===== src/rtl/bcd2bin_pkg.sv =====
// Shared types and constants for the sequential BCD-to-binary converter.
package bcd2bin_pkg;

  localparam int unsigned NIB_W = 4;

  typedef enum logic [1:0] {
    IDLE  = 2'd0,
    SHIFT = 2'd1,
    DONE  = 2'd2
  } state_t;

  // Smallest binary width able to hold 10^digits - 1.
  function automatic int unsigned min_bin_w(input int unsigned digits);
    longint unsigned p;
    int unsigned     w;
    p = 1;
    w = 0;
    for (int unsigned i = 0; i < digits; i++) p = p * 10;
    while ((64'd1 << w) < p) w++;
    return w;
  endfunction

endpackage


===== src/rtl/bcd2bin_seq_if.sv =====
// Operand/result handshake bundle between digit capture and register-file write path.
interface bcd2bin_seq_if
  import bcd2bin_pkg::*;
#(
  parameter int unsigned DIGITS = 4,
  parameter int unsigned BIN_W  = 14
) ();

  logic                      in_valid;
  logic                      in_ready;
  logic [NIB_W*DIGITS-1:0]   bcd_in;
  logic                      out_valid;
  logic                      out_ready;
  logic [BIN_W-1:0]          bin_out;
  logic                      err;
  logic                      busy;

  modport master (
    output in_valid, bcd_in, out_ready,
    input  in_ready, out_valid, bin_out, err, busy
  );

  modport slave (
    input  in_valid, bcd_in, out_ready,
    output in_ready, out_valid, bin_out, err, busy
  );

endinterface


===== src/rtl/bcd2bin_seq_digit_adj.sv =====
// Reverse double-dabble digit correction: subtract 3 from a nibble that is >= 8.
module bcd_digit_adj
  import bcd2bin_pkg::*;
(
  input  logic [NIB_W-1:0] x,
  output logic [NIB_W-1:0] y
);

  always_comb y = x[NIB_W-1] ? x - NIB_W'(3) : x;

endmodule


===== src/rtl/bcd2bin_seq.sv =====
// Multi-cycle BCD-to-binary converter: one reverse double-dabble iteration per clock.
module bcd2bin_seq
  import bcd2bin_pkg::*;
#(
  parameter int unsigned DIGITS = 4,
  parameter int unsigned BIN_W  = 14
) (
  input  logic          clk,
  input  logic          rst,
  bcd2bin_seq_if.slave  bus
);

  localparam int unsigned BCD_W = NIB_W * DIGITS;
  localparam int unsigned SH_W  = BCD_W + BIN_W;
  localparam int unsigned CNT_W = $clog2(BIN_W + 1);

  if (DIGITS < 1 || DIGITS > 9 || BIN_W < min_bin_w(DIGITS)) begin : g_bad_cfg
    $error("bcd2bin_seq: BIN_W=%0d too narrow for DIGITS=%0d", BIN_W, DIGITS);
  end

  state_t           state_q, state_d;
  logic [SH_W-1:0]  shreg_q, shreg_d;
  logic [CNT_W-1:0] cnt_q, cnt_d;
  logic [BIN_W-1:0] bin_q, bin_d;
  logic             err_q, err_d;

  logic [SH_W-1:0]  shifted;
  logic [SH_W-1:0]  shreg_adj;
  logic [NIB_W-1:0] adj_nib [DIGITS];
  logic [DIGITS-1:0] nib_bad;
  logic             any_bad;
  logic             accept;

  assign shifted = shreg_q >> 1;

  for (genvar k = 0; k < DIGITS; k++) begin : g_digit
    bcd_digit_adj u_adj (
      .x (shifted[BIN_W+NIB_W*k +: NIB_W]),
      .y (adj_nib[k])
    );
    assign nib_bad[k] = bus.bcd_in[NIB_W*k +: NIB_W] > NIB_W'(9);
  end

  assign any_bad = |nib_bad;

  always_comb begin
    shreg_adj = shifted;
    for (int unsigned k = 0; k < DIGITS; k++) begin
      shreg_adj[BIN_W+NIB_W*k +: NIB_W] = adj_nib[k];
    end
  end

  assign bus.in_ready  = (state_q == IDLE) | ((state_q == DONE) & bus.out_ready);
  assign accept        = bus.in_valid & bus.in_ready;
  assign bus.out_valid = (state_q == DONE);
  assign bus.busy      = (state_q == SHIFT);
  assign bus.bin_out   = bin_q;
  assign bus.err       = err_q;

  always_comb begin
    state_d = state_q;
    shreg_d = shreg_q;
    cnt_d   = cnt_q;
    bin_d   = bin_q;
    err_d   = err_q;
    unique case (state_q)
      IDLE, DONE: begin
        // IDLE and DONE share the accept path so a handshake in DONE reloads with no bubble.
        if (accept) begin
          if (any_bad) begin
            state_d = DONE;
            err_d   = 1'b1;
            bin_d   = '0;
          end else begin
            state_d = SHIFT;
            shreg_d = {bus.bcd_in, {BIN_W{1'b0}}};
            cnt_d   = CNT_W'(BIN_W);
            err_d   = 1'b0;
          end
        end else if (state_q == DONE && bus.out_ready) begin
          state_d = IDLE;
        end
      end
      SHIFT: begin
        shreg_d = shreg_adj;
        cnt_d   = cnt_q - CNT_W'(1);
        if (cnt_q == CNT_W'(1)) begin
          state_d = DONE;
          bin_d   = shreg_adj[BIN_W-1:0];
          err_d   = 1'b0;
        end
      end
      default: state_d = IDLE;
    endcase
  end

  always_ff @(posedge clk) begin
    if (rst) begin
      state_q <= IDLE;
      shreg_q <= '0;
      cnt_q   <= '0;
      bin_q   <= '0;
      err_q   <= 1'b0;
    end else begin
      state_q <= state_d;
      shreg_q <= shreg_d;
      cnt_q   <= cnt_d;
      bin_q   <= bin_d;
      err_q   <= err_d;
    end
  end

endmodule


===== src/flat_wrapper.sv =====
// flat-port wrapper written by rule: the top's interface ports become plain ports
module bcd2bin_seq_flat import bcd2bin_pkg::*;
#(
  parameter int unsigned DIGITS = 4,
  parameter int unsigned BIN_W  = 14
)
  (clk, rst, bus_in_valid, bus_bcd_in, bus_out_ready, bus_in_ready, bus_out_valid, bus_bin_out, bus_err, bus_busy);
  bcd2bin_seq_if #(.DIGITS(DIGITS), .BIN_W(BIN_W)) bus_i ();
  input  logic clk;
  input  logic rst;
  input wire logic [$bits(bus_i.in_valid)-1:0] bus_in_valid;
  input wire logic [$bits(bus_i.bcd_in)-1:0] bus_bcd_in;
  input wire logic [$bits(bus_i.out_ready)-1:0] bus_out_ready;
  output wire logic [$bits(bus_i.in_ready)-1:0] bus_in_ready;
  output wire logic [$bits(bus_i.out_valid)-1:0] bus_out_valid;
  output wire logic [$bits(bus_i.bin_out)-1:0] bus_bin_out;
  output wire logic [$bits(bus_i.err)-1:0] bus_err;
  output wire logic [$bits(bus_i.busy)-1:0] bus_busy;
  assign bus_i.in_valid = bus_in_valid;
  assign bus_i.bcd_in = bus_bcd_in;
  assign bus_i.out_ready = bus_out_ready;
  assign bus_in_ready = bus_i.in_ready;
  assign bus_out_valid = bus_i.out_valid;
  assign bus_bin_out = bus_i.bin_out;
  assign bus_err = bus_i.err;
  assign bus_busy = bus_i.busy;
  bcd2bin_seq #(.DIGITS(DIGITS), .BIN_W(BIN_W)) u_core (.clk(clk), .rst(rst), .bus(bus_i));
endmodule

===== config.mk =====
export PLATFORM = asap7
export DESIGN_NAME = bcd2bin_seq_flat
export DESIGN_NICKNAME = d
export VERILOG_FILES = /design/src/rtl/bcd2bin_pkg.sv /design/src/rtl/bcd2bin_seq_if.sv /design/src/rtl/bcd2bin_seq_digit_adj.sv /design/src/rtl/bcd2bin_seq.sv /design/src/flat_wrapper.sv
export SDC_FILE = /design/constraint.sdc
export NUM_CORES = 1
export LEC_CHECK = 0
export ABC_AREA = 0
export BUFFER_PORTS_ARGS = -buffer_cell BUFx2_ASAP7_75t_R
export CORE_UTILIZATION = 60
export CORNER = WC
export CTS_BUF_LIST = BUFx8_ASAP7_75t_R
export DETAILED_ROUTE_END_ITERATION = 8
export GPL_ROUTABILITY_DRIVEN = 1
export PLACE_DENSITY = 0.83
export SYNTH_ARGS = -nofsm -noshare
export SYNTH_HDL_FRONTEND = slang
export SYNTH_SLANG_ARGS = --single-unit

===== constraint.sdc =====
# times in ps, capacitances in fF
create_clock -name clk -period 1010 [get_ports clk]
set_input_delay 101 -clock clk [delete_from_list [all_inputs] [get_ports clk]]
set_output_delay 101 -clock clk [all_outputs]
set_load 1 [all_outputs]

# == Yosys cells after proc, flatten, opt, wreduce, memory -nomap -nowiden ==
# Cells that the tools add are included.
# word_totals
register_bits,51
in_bits,20
out_inout_bits,18
wordCells,55
# op_classes
add_sub_neg,4
magnitude_cmp,4
eq_ne,8
mux,22
bitwise_logic,3
reduce_logical,9
# op_table
cell,n
30-bit 2-to-1 mux,2
30-bit case mux with 2 select lines,1
14-bit 2-to-1 mux,3
14-bit case mux with 2 select lines,1
4-bit 2-to-1 mux,5
"4-bit > comparator, second input constant",4
"4-bit by 2-bit subtractor with 4-bit output, second input constant",3
2-bit 2-to-1 mux,4
4-bit case mux with 2 select lines,1
"2-bit by 1-bit != test with 1-bit output, second input constant",3
3-bit AND reduction,2
"4-bit by 1-bit equality test with 1-bit output, second input constant",1
2-bit case mux with 2 select lines,1
4-bit AND reduction,1
4-bit OR reduction,1
"4-bit by 1-bit subtractor with 4-bit output, second input constant",1
1-bit 2-to-1 mux,3
"3-bit by 1-bit != test with 1-bit output, second input constant",1
1-bit bitwise AND,2
"2-bit by 1-bit equality test with 1-bit output, second input constant",1
"2-bit equality test, second input constant",1
2-bit logical NOT,1
"2-bit != test, second input constant",1
1-bit case mux with 2 select lines,1
other kinds (5),5

# == Logic depth before layout (Yosys ltp) ==
# Gate-level depths: netlist of the first run.
# logic_depth
ltp_word,6
ltp_mapped,7

# == Cells and area by module ==
# From an unflattened synthesis of the first run, not the netlist that was laid out.
# hier_totals
hier_cells,357
hier_area_um2,43.886
# modules_own_cells
module,n_inst,cells_each,area_per_inst_um2,seq_area_each_um2
bcd2bin_seq,1,325,40.328,14.580
bcd_digit_adj,4,8,0.889,0.000

# == Least setup slack after synthesis of the first run ==
# Ideal clock, no wire load.
# synth_path
path_kind,reg2out
startpoint,register u_core.state_q[0]
endpoint,output bus_busy
arrival_time_ps,282.8
t_required_ps,909.0
path_slack_ps,626.2
stages_incl_launch_ff,6
path_buffers,2
cell_sequence,DFFHQNx1 > INVx2 > NAND2x1 > INVx1 > BUFx3 > BUFx6f
# synth_between
elab_chain_cells,1
# synth_rtl
element,line_no,rtl
from (decl),bcd2bin_seq.sv:21,"state_t state_q, state_d;"
from (signal assigned),bcd2bin_seq.sv:105,state_q <= state_d;
2-bit by 1-bit equality test with 1-bit output,bcd2bin_seq.sv:56,assign bus.busy = (state_q == SHIFT);
to (decl),flat_wrapper.sv:18,output wire logic [$bits(bus_i.busy)-1:0] bus_busy;
# Every way passes these cells.

# == Worst setup path after layout of the first run ==
# layout_path
startpoint,register u_core.state_q[1]
endpoint,register u_core.shreg_q[25]
# layout_between
elab_chain_cells,6
elab_cells_between_ends,12
classes_between,eq/ne (4); mux (1); bitwise (3); reduce/logical (4)
# layout_rtl
element,line_no,rtl
2-bit equality test,"bcd2bin_seq.sv:53, bcd2bin_seq.sv:66",
1-bit bitwise AND,bcd2bin_seq.sv:53,assign bus.in_ready = (state_q == IDLE) | ((state_q == DONE) & bus.out_ready);
1-bit bitwise OR,bcd2bin_seq.sv:53,
1-bit bitwise AND,bcd2bin_seq.sv:54,assign accept = bus.in_valid & bus.in_ready;
2-bit by 1-bit != test with 1-bit output (no line),--,
3-bit AND reduction (no line),--,
to (signal assigned),bcd2bin_seq.sv:106,shreg_q <= shreg_d;
to (decl),bcd2bin_seq.sv:22,"logic [SH_W-1:0] shreg_q, shreg_d;"
# Several ways; a longest one is shown, not always the timed one.
# A chain may end at the register's enable or synchronous reset.

==> impl_metrics.yaml, run 1 <==
floorplanning:
  top_level_ports: 38
  std_cell_rows: 29
  start_util: 0.623
  core_area_um2: 63.0
  die-width_um: 10.1
  die_span_y_um: 10.1
  design.die.area_um2: 102
worst_setup_path:
  worst-endpoint-arrival_ps: 640
  cp_slowest_cell: "NOR2x1"
  worst-path-stages: 4
  worst_setup_path_start_kind: "flip-flop"
  timing.critical_path.buf_inv: 1
  cp-startpoint: "u_core.state_q[1]"
  crit_fanout: 41
  regToRegSetupSlack_ps: 432
  timing.critical_path.slowest_cell_delay_ps: 170
  setup.worst_path.class: "flip-flop to flip-flop"
  number_of_cells_on_the_worst_reg_to_reg_path: 4
  timing.critical_path.to_type: "flip-flop"
  kind_of_cell_adding_the_most_delay_to_the_critical_path: "simple AND/OR/NAND/NOR gates"
  worst_ep_required_ps: 1072
  timing.rr.end: "u_core.shreg_q[25]"
  critical_path.cell_chain: "NAND2x1 -> INVx2 -> NOR2x1 -> OA211x2"
  cp-endpoint: "u_core.shreg_q[25]"
  worst_r2r_startpoint: "u_core.state_q[1]"
timing:
  final_hold_viol_count: 0
  layout_min_cycle_time_ps: 578
  worst_clock_skew_ps: 4.03
  setup_viol_count_final: 0
  slew_headroom: 0.192
  tightestPinTransition_ps: 259
  timing.final.max_slew_violations: 0
  finalCritPeriodShare: 0.572
  maximum_clock_rate_ghz: 1.73
  grt_setup_unrepaired: "false"
  setup-tns-final_ps: 0
synth:
  yosys_register_bits: 50
  average_instance_area_after_synthesis_um2: 0.125
  yosysWarnings: 1
  synth.net_count: 333
  ys_types: 30
  yosysSeqAreaShare: 0.371
  synthCells: 313
  post_synth_instance_area_um2: 39.2
route:
  number_of_drc_violations_after_detailed_routing_iteration_0: 111
  detail_route.wl_per_cell_um: 1.65
  detail_route.wirelength_um: 641
  vias: 2588
  drtPass1Iterations: 4
  postRouteAntennaNets: 0
  detail_route.vias_per_cell: 6.67
  route.detailed.drc: 0
power:
  vdd.ir_drop.worst_v: 0.000883
  power-per-cell-area_nw_per_um2: 2290
  cellLeakagePower_nw: 546
global_routing:
  grt_pass1_wl_um: 1070
  grt_use_m2: 0.184
  grt_remaining_overflow: 0
  grt_usage: 0.0811
  grt_util_m3: 0.159
  grtUsagem4: 0.0243
  grt_start_max_net_pins: 42
  via_count_of_the_first_global_routing_pass: 2400
  grt.busiest_layer: "M2"
clock_tree:
  cts_tree: "done"
  clk-insertion-delay-late_ps: 70
  htree_num_levels: 2
  worst_setup_hold_path_clk_slew_ps: 27
  cts_repair_resize_count: 0
  cts_buf_count: 5
  cts_max_path_buffers: 2
  clock_sinks: 50
  cts_root_buf: "BUFx8"
  post_cts_hold_buffer_count: 0
  cts_setup_buffers: 0
layout:
  layout.cells.most_common_list: "DFFHQNx1 (50), INVx1 (45), BUFx2 (38)"
  postLayoutCoreUtil: 0.669
  share_of_final_layout_standard_cells_stronger_than_drive_strength_1: 0.279
  layout-area-overhead-vs-synth_pct: 7.43
  insertedDiodeCount: 0
  number_of_nets_at_the_end_of_the_flow: 349
  layout.cells.most_common: "DFFHQNx1"
place:
  place_congestion: 0.518
  hpwl_um: 441
  io_buffer_count: 37
worst_hold_path:
  worst_hold_path_type: "input port to flip-flop"
flow_run:
  timing.max_cap.violations: 0
run_status:
  outcome: "completed"
## registers in the layout, indices dropped and copies added (netlist names)
register	cells
u_core.shreg_q	29
u_core.bus.bin_out	14
u_core.cnt_q	4
u_core.state_q	2
u_core.bus.err	1
## worst reg2reg max path, stage delays in order (launching register included)
cell and delay [ps]:
DFFHQNx1 130, NAND2x1 55, INVx2 118, NOR2x1 182
OA211x2 87
## metal layers
| layer | part of all wire | wire length (um) | vias up |
|---|---|---|---|
| M1 | - | - | 1077 |
| M2 | 0.40 | 258 | 1355 |
| M3 | 0.48 | 305 | 128 |
| M4 | 0.084 | 54 | 28 |
| M5 | 0.034 | 22 | 0 |
| M6 | 0 | 0 | 0 |
| M7 | 0 | 0 | - |
## Yosys cell counts
cell      count  area (um^2)
AO21x1       30         2.62
AO32x1        1        0.117
AOI21x1      11         1.28
OR3x1        13         1.14
NOR3x1        3        0.481
NAND2x1       4        0.350
AOI22x1       3        0.437
BUFx2        16         1.17
NAND2x2       1        0.146
OA31x2        3        0.656
AO221x1       6        0.875
AND4x1        5        0.510
INVx2         1       0.0583
INVx3         1       0.0729
XNOR2x2       7         1.12
OR2x2         1       0.0875
BUFx3         3        0.262
OA21x2        4        0.408
INVx1        46         2.01
AND5x2        1        0.292
AND5x1        1        0.117
AO21x2        1        0.102
OR5x1         1        0.117
OA211x2      20         2.33
AND3x1       19         1.66
DFFHQNx1     50         14.6
NOR2x1       35         3.06
OAI21x1      11         1.28
AND2x2        5        0.437
BUFx6f       10         1.46
## worst min-delay path by stage
| stage | to | cells after the start | slack, ps | from |
|---|---|---|---|---|
| after floorplan | u_core.shreg_q[27] | 1 | 74 | u_core.shreg_q[27] |
| after global placement | u_core.shreg_q[27] | 1 | 77 | u_core.shreg_q[27] |
| after detailed placement | u_core.shreg_q[27] | 1 | 77 | u_core.shreg_q[27] |
| after CTS | u_core.cnt_q[0] | 2 | 66 | rst |
| after global routing | u_core.cnt_q[0] | 2 | 67 | rst |
| final | u_core.cnt_q[0] | 2 | 67 | rst |
## power breakdown
part / total, W / internal, W / switching [W] / leakage, nW
logic: 0.0000121 / 0.00000523 / 0.00000649 / 394
clock network: 0.0000342 / 0.0000189 / 0.0000153 / 24.9
registers: 0.0000504 / 0.0000483 / 0.00000202 / 128
## final cells by class
cell class / instances / area, um^2
Fill cell: 341 / 20.8
Multi-Input combinational cell: 186 / 19.6
Sequential cell: 50 / 14.6
Timing Repair Buffer: 38 / 2.77
Inverter: 48 / 2.16
Tap cell: 58 / 1.69
Clock buffer: 7 / 1.22
Clock inverter: 1 / 0.102
## metrics by stage
step                      setup slack [ps]  total power (W)  hold WS (ps)  area [um^2]  std cells
after detailed placement               449        0.0000642          77.3         40.8        380
after global placement                 462        0.0000641          77.2         40.8        380
final                                  432        0.0000968          66.7         42.2        388
after floorplan                        626        0.0000635          74.5         39.2        313
after global routing                   409        0.0000992          67.4         42.2        388
after CTS                              444        0.0000970          65.9         42.2        388
## cells by family (layout without fill, tap and decap cells)
| logic type | after synthesis | after routing | share of synthesized area |
|---|---|---|---|
| buffers and inverters | 77 | 94 | 0.128 |
| xor gates and xnor gates | 7 | 7 | 0.0286 |
| AOI/OAI and AO/OA | 90 | 90 | 0.258 |
| and+or+nand+nor | 89 | 89 | 0.214 |
| DFF | 50 | 50 | 0.371 |
Power figures use the tool's default switching activity.
==> inputs of run 2 (changes only) <==
==> constraint.sdc (replaced) <==
# times in ps, capacitances in fF
create_clock -name clk -period 550 [get_ports clk]
set_input_delay 55 -clock clk [delete_from_list [all_inputs] [get_ports clk]]
set_output_delay 55 -clock clk [all_outputs]
set_load 1 [all_outputs]
==> run 2 against run 1 <==
Net effect:
- worst setup slack worse by 410 ps
- first-iteration DRC count decreased by 28%
- combinational power rose by 88%
- largest cell class unchanged
==> impl_metrics.yaml, run 2 (same netlist as run 1, synthesis figures left out) <==
timing:
  layout_min_cycle_time_ps: 531
  timing.final.max_slew_violations: 0
  final_hold_viol_count: 0
  maximum_clock_rate_ghz: 1.88
  tightestPinTransition_ps: 254
  worst_clock_skew_ps: 3.65
  finalCritPeriodShare: 0.965
  setup-tns-final_ps: 0
  setup_viol_count_final: 0
  slew_headroom: 0.208
  timing.final.ws_setup_ps: 19.2
  grt_setup_unrepaired: "false"
layout:
  layout.cells.most_common_list: "DFFHQNx1 (50), INVx1 (46), BUFx2 (42)"
  fill_cells: 360
  final_cell_count_no_fill: 392
  layout.cells.most_common: "DFFHQNx1"
  number_of_nets_at_the_end_of_the_flow: 354
  postLayoutCoreUtil: 0.670
  largest_register: "u_core.shreg_q"
  largest_register_ff_count: 29
  layout-area-overhead-vs-synth_pct: 7.58
  share_of_final_layout_standard_cells_stronger_than_drive_strength_1: 0.284
  insertedDiodeCount: 0
route:
  wl_m4_um: 57
  detail_route.vias_per_cell: 6.77
  drtPass1Iterations: 4
  postRouteAntennaNets: 0
  detail_route.wirelength_um: 654
  wl_m3_um: 318
  route.detailed.drc: 0
  number_of_drc_violations_after_detailed_routing_iteration_0: 80
  detail_route.wl_per_cell_um: 1.67
  route.layer.m2.wl_um: 253
  vias: 2652
clock_tree:
  post_cts_hold_buffer_count: 0
  cts_setup_buffers: 0
  cts_root_buf: "BUFx8"
  cts_tree: "done"
  htree_num_levels: 2
  clk-insertion-delay-late_ps: 69
  clock_sinks: 50
  worst_setup_hold_path_clk_slew_ps: 26
  cts_max_path_buffers: 2
  cts_repair_resize_count: 0
  cts_buf_count: 5
worst_setup_path:
  worst_setup_path_start_kind: "flip-flop"
  timing.critical_path.buf_inv: 4
  worst-path-stages: 5
  worst_ep_required_ps: 495
  cp_slowest_cell: "BUFx2"
  worst-endpoint-arrival_ps: 476
  crit_path_frequent_cell: "BUFx2"
  regToRegSetupSlack_ps: 76
  timing.critical_path.slowest_cell_delay_ps: 121
  crit_fanout: 40
  setup.worst_path.class: "flip-flop to output pin"
  timing.critical_path.to_type: "output pin"
  number_of_cells_on_the_worst_reg_to_reg_path: 6
  critical_path.cell_chain: "BUFx2 -> NAND2x1 -> INVx2 -> BUFx2 -> BUFx2"
  kind_of_cell_adding_the_most_delay_to_the_critical_path: "buffers and inverters"
floorplanning:
  std_cell_rows: 29
  top_level_ports: 38
  start_util: 0.623
  core_area_um2: 63.0
  die-width_um: 10.1
  die_span_y_um: 10.1
  design.die.area_um2: 102
flow_run:
  timing.max_cap.violations: 0
power:
  vdd.ir_drop.worst_v: 0.00152
  cellLeakagePower_nw: 548
  power-per-cell-area_nw_per_um2: 3960
worst_hold_path:
  worstHoldPathCells: 3
  worst_hold_path_type: "input port to flip-flop"
global_routing:
  grt_usage: 0.0832
  grt_remaining_overflow: 0
  via_count_of_the_first_global_routing_pass: 2475
  grt_start_max_net_pins: 41
  grt_pass1_wl_um: 1090
place:
  io_buffer_count: 37
  preCtsSetupSlack_ps: 81.2
  place_congestion: 0.528
  placed_cells_incl_taps: 385
  hpwl_um: 448
run_status:
  outcome: "completed"
run 2: changes by cell type in the layout (fill, tap and decap cells not counted):
cell   previous run  this run
BUFx8             7         5
BUFx3             0         1
INVx1            45        46
BUFx2            38        42
INVx5             1         0
INVx4             0         1
run 2: cell type report:
class | instances | area, um^2 | share of cell area
clock buffer | 5 | 0.875 | 0.0207
clock inverter | 2 | 0.131 | 0.00311
inverter | 48 | 2.16 | 0.0511
multi-input combinational | 186 | 19.6 | 0.465
sequential | 50 | 14.6 | 0.345
tap | 58 | 1.69 | 0.0401
timing repair buffer | 43 | 3.15 | 0.0746
run 2: worst reg2reg max path, delay by kind of cell, from the launching register on:
family                 cells  stage delay [ps]
DFF                        1              100
AOI/OAI and AO/OA          1               41
and+or+nand+nor            2              116
buffers and inverters      3              197
run 2: metrics by stage:
stage,power (W),hold slack [ps],cell area [um^2]
floorplan,0.000116,65.3,39.2
detailed placement,0.000118,77.3,41.2
finish,0.000167,22.4,42.2
global placement,0.000118,76.4,41.2
global route,0.000171,23.0,42.2
CTS,0.000168,21.4,42.2
run 2: report_power, final:
group,switching [W],internal [W]
registers,0.00000347,0.0000887
clock network,0.0000268,0.0000253
logic,0.0000124,0.00000996
total,0.0000427,0.000124
run 2: path summary, 6_finish.rpt:
check / endpoint / start
worst max-delay path: bus_busy / u_core.state_q[1]
worst min-delay path: u_core.shreg_q[15] / bus_bcd_in[1]
worst max register to register: u_core.shreg_q[16] / u_core.state_q[1]
worst min register to register: u_core.shreg_q[27] / u_core.shreg_q[27]
run 2: routing by layer:
layer | global-route usage | share of wire | vias up
M1 | - | - | 1086
M7 | 0 | 0 | -
M3 | 0.161 | 0.49 | 142
M4 | 0.0235 | 0.087 | 27
M5 | 0.0279 | 0.038 | 0
M6 | 0 | 0 | 0
M2 | 0.194 | 0.39 | 1397
==> inputs of run 3 (changes only) <==
--- a/config.mk
+++ b/config.mk
@@ -7,12 +7,15 @@
 export LEC_CHECK = 0
 export ABC_AREA = 0
 export BUFFER_PORTS_ARGS = -buffer_cell BUFx2_ASAP7_75t_R
-export CORE_UTILIZATION = 60
+export CORE_MARGIN = 1
+export CORE_UTILIZATION = 55
 export CORNER = WC
 export CTS_BUF_LIST = BUFx8_ASAP7_75t_R
 export DETAILED_ROUTE_END_ITERATION = 8
 export GPL_ROUTABILITY_DRIVEN = 1
-export PLACE_DENSITY = 0.83
+export PLACE_DENSITY = 0.8
 export SYNTH_ARGS = -nofsm -noshare
 export SYNTH_HDL_FRONTEND = slang
+export SYNTH_HIERARCHICAL = 1
+export SYNTH_MINIMUM_KEEP_SIZE = 0
 export SYNTH_SLANG_ARGS = --single-unit
==> constraint.sdc (replaced) <==
# times in ps, capacitances in fF
create_clock -name clk -period 480 [get_ports clk]
set_input_delay 48 -clock clk [delete_from_list [all_inputs] [get_ports clk]]
set_output_delay 48 -clock clk [all_outputs]
set_load 1 [all_outputs]
==> run 3 against run 2 <==
Net effect:
- clock-buffer cell count increased by 1
- clock power increased by 33%
- global-route usage decreased by 0.30 points
- worst hold slack improved by 24 ps
- highest routed layer unchanged
- total power increased by 27%
- cell count increased by 11%
- sequential share of layout area decreased by 3.0 points
==> impl_metrics.yaml, run 3 <==
run_status:
  outcome: "completed"
place:
  hpwl_um: 539
  io_buffer_count: 37
  place_congestion: 0.530
  dpl_cell_area_um2: 44.9
worst_setup_path:
  crit_path_frequent_cell: "OA211x2"
  timing.critical_path.to_type: "flip-flop"
  timing.critical_path.buf_inv: 0
  worst_setup_path_start_kind: "flip-flop"
  worst-endpoint-arrival_ps: 485
  cp-startpoint: "u_core/state_q[0]"
  worst_ep_required_ps: 530
  worst_r2r_startpoint: "u_core/state_q[0]"
  kind_of_cell_adding_the_most_delay_to_the_critical_path: "simple AND/OR/NAND/NOR gates"
  crit_fanout: 17
  cp_slowest_cell: "DFFHQNx1"
  critical_path.cell_chain: "OA211x2 -> AND5x2 -> NOR2x1 -> OA211x2"
  timing.critical_path.slowest_cell_delay_ps: 105
  setup.worst_path.class: "flip-flop to flip-flop"
synth:
  ys_top_cells_by_area: "DFFHQNx1 (33%), OR3x1 (8.8%), AOI21x1 (7.4%)"
  synthCells: 357
  synth.top_cells.by_count: "DFFHQNx1 (50), OR3x1 (44), INVx1 (43), AOI21x1 (28), AO21x1 (27)"
  share_of_the_synthesized_area_in_the_top_cell_type: 0.332
  cell_type_with_the_largest_total_area_after_synthesis: "DFFHQNx1"
  async_flop_share: 0
  post_synth_instance_area_um2: 43.9
  yosysWarnings: 37
  yosysSeqAreaShare: 0.332
  yosys_register_bits: 50
  synthMostInstantiatedCell: "DFFHQNx1"
  ys_types: 27
  synth-main-ff-cell: "DFFHQNx1"
  average_instance_area_after_synthesis_um2: 0.123
floorplanning:
  core_area_um2: 76.5
  start_util: 0.574
  top_level_ports: 38
  die_span_y_um: 10.9
  design.die.area_um2: 120
  std_cell_rows: 32
  die-width_um: 10.9
clock_tree:
  clock_sinks: 50
  cts_buf_count: 5
  clk-insertion-delay-late_ps: 71
  cts_max_path_buffers: 2
  worst_setup_hold_path_clk_slew_ps: 29
  cts_tree: "done"
  htree_num_levels: 2
  post_cts_hold_buffer_count: 0
  cts_setup_buffers: 0
  cts_repair_resize_count: 0
  cts_root_buf: "BUFx8"
worst_hold_path:
  worst_hold_startpoint: "bus_out_ready"
  worst_hold_path_type: "input port to flip-flop"
layout:
  layout.cells.most_common: "DFFHQNx1"
  layout-area-overhead-vs-synth_pct: 5.25
  largest_register: "u_core/shreg_q"
  number_of_nets_at_the_end_of_the_flow: 391
  insertedDiodeCount: 0
  layout.cells.most_common_list: "DFFHQNx1 (50), BUFx2 (47), OR3x1 (44)"
  share_of_final_layout_standard_cells_stronger_than_drive_strength_1: 0.312
  postLayoutCellArea_um2: 46.2
  largest_register_ff_count: 29
flow_run:
  timing.max_cap.violations: 0
global_routing:
  grt_pass1_wl_um: 1270
  grt_usage: 0.0802
  grt_start_max_net_pins: 30
  via_count_of_the_first_global_routing_pass: 2872
  grt_remaining_overflow: 0
timing:
  maximum_clock_rate_ghz: 2.30
  timing.final.max_slew_violations: 0
  grt_setup_unrepaired: "false"
  final_hold_viol_count: 0
  setup_viol_count_final: 0
  setup-tns-final_ps: 0
  slew_headroom: 0.373
  layout_min_cycle_time_ps: 435
  worst_clock_skew_ps: 4.19
  tightestPinTransition_ps: 201
  finalCritPeriodShare: 0.906
route:
  drtPass1Iterations: 4
  detail_route.wirelength_um: 772
  vias: 3108
  postRouteAntennaNets: 0
  detail_route.wl_per_cell_um: 1.77
  route.detailed.drc: 0
  number_of_drc_violations_after_detailed_routing_iteration_0: 71
  detail_route.vias_per_cell: 7.13
power:
  cellLeakagePower_nw: 594
  vdd.ir_drop.worst_v: 0.00160
  power-per-cell-area_nw_per_um2: 4610
==> run 3: cell types whose count changed in the layout (fill, tap and decap cells not counted), moves of 7 or more <==
| cell | change |
|---|---|
| NOR2x1 | -32 |
| OR3x1 | +31 |
| AOI21x1 | +17 |
| OR2x2 | +13 |
| AO221x1 | +8 |
| OAI21x1 | -7 |
==> run 3: final timing paths <==
check | end | slack [ps] | cells past startpoint
max | u_core/shreg_q[20] | 45 | 4
min | u_core/state_q[1] | 47 | 4
max reg2reg | u_core/shreg_q[20] | 45 | 4
min reg2reg | u_core/bus.bin_out[0] | 95 | 2
==> run 3: report_power, final <==
group	switching (W)	internal [W]
clock	0.0000338	0.0000355
sequential	0.00000194	0.000103
combinational	0.0000202	0.0000186
==> run 3: kinds of logic (layout without fill, tap and decap cells) <==
| logic type | after synthesis | in the layout | share of synthesized area |
|---|---|---|---|
| other | 1 | 4 | 0.000997 |
| and+or+nand+nor | 104 | 104 | 0.215 |
| buffers and inverters | 89 | 101 | 0.150 |
| AOI/OAI and AO/OA | 101 | 101 | 0.257 |
| xor gates and xnor gates | 12 | 12 | 0.0452 |
| DFF | 50 | 50 | 0.332 |
==> run 3: tightest hold or removal path, stage by stage <==
cell	delay, ps
BUFx2	22
INVx1	11
AND3x1	22
OA21x2	35
==> run 3: area by class of cell <==
| class | count | area (um^2) |
|---|---|---|
| fill | 436 | 30.3 |
| timing repair buffer | 49 | 3.66 |
| tap | 64 | 1.87 |
| tie | 4 | 0.175 |
| inverter | 44 | 1.95 |
| clock buffer | 6 | 1.05 |
| clock inverter | 2 | 0.204 |
| sequential | 50 | 14.6 |
| multi-input combinational | 217 | 22.7 |
==> run 3: metal layers <==
layer  up-vias  global-route usage  share of wire  wire [um]
M5           0              0.0252          0.027         21
M2        1640               0.189           0.39        298
M6           0                   0              0          0
M4          27              0.0249           0.11         82
M7           -                   0              0          0
M1        1230                   -              -          -
M3         211               0.153           0.48        368
==> run 3: per-stage QoR <==
step / util / setup WS [ps] / instances / power [W] / hold slack (ps)
2_1_floorplan: - / 80.6 / 360 / 0.000147 / 68.1
3_3_place_gp: 0.587 / 62.6 / 428 / 0.000147 / 94.2
3_5_place_dp: 0.587 / 47.8 / 428 / 0.000147 / 95.0
4_1_cts: 0.604 / 48.5 / 436 / 0.000214 / 45.8
5_1_grt: 0.604 / 29.8 / 436 / 0.000218 / 48.3
6_report: 0.604 / 45.1 / 436 / 0.000213 / 46.5
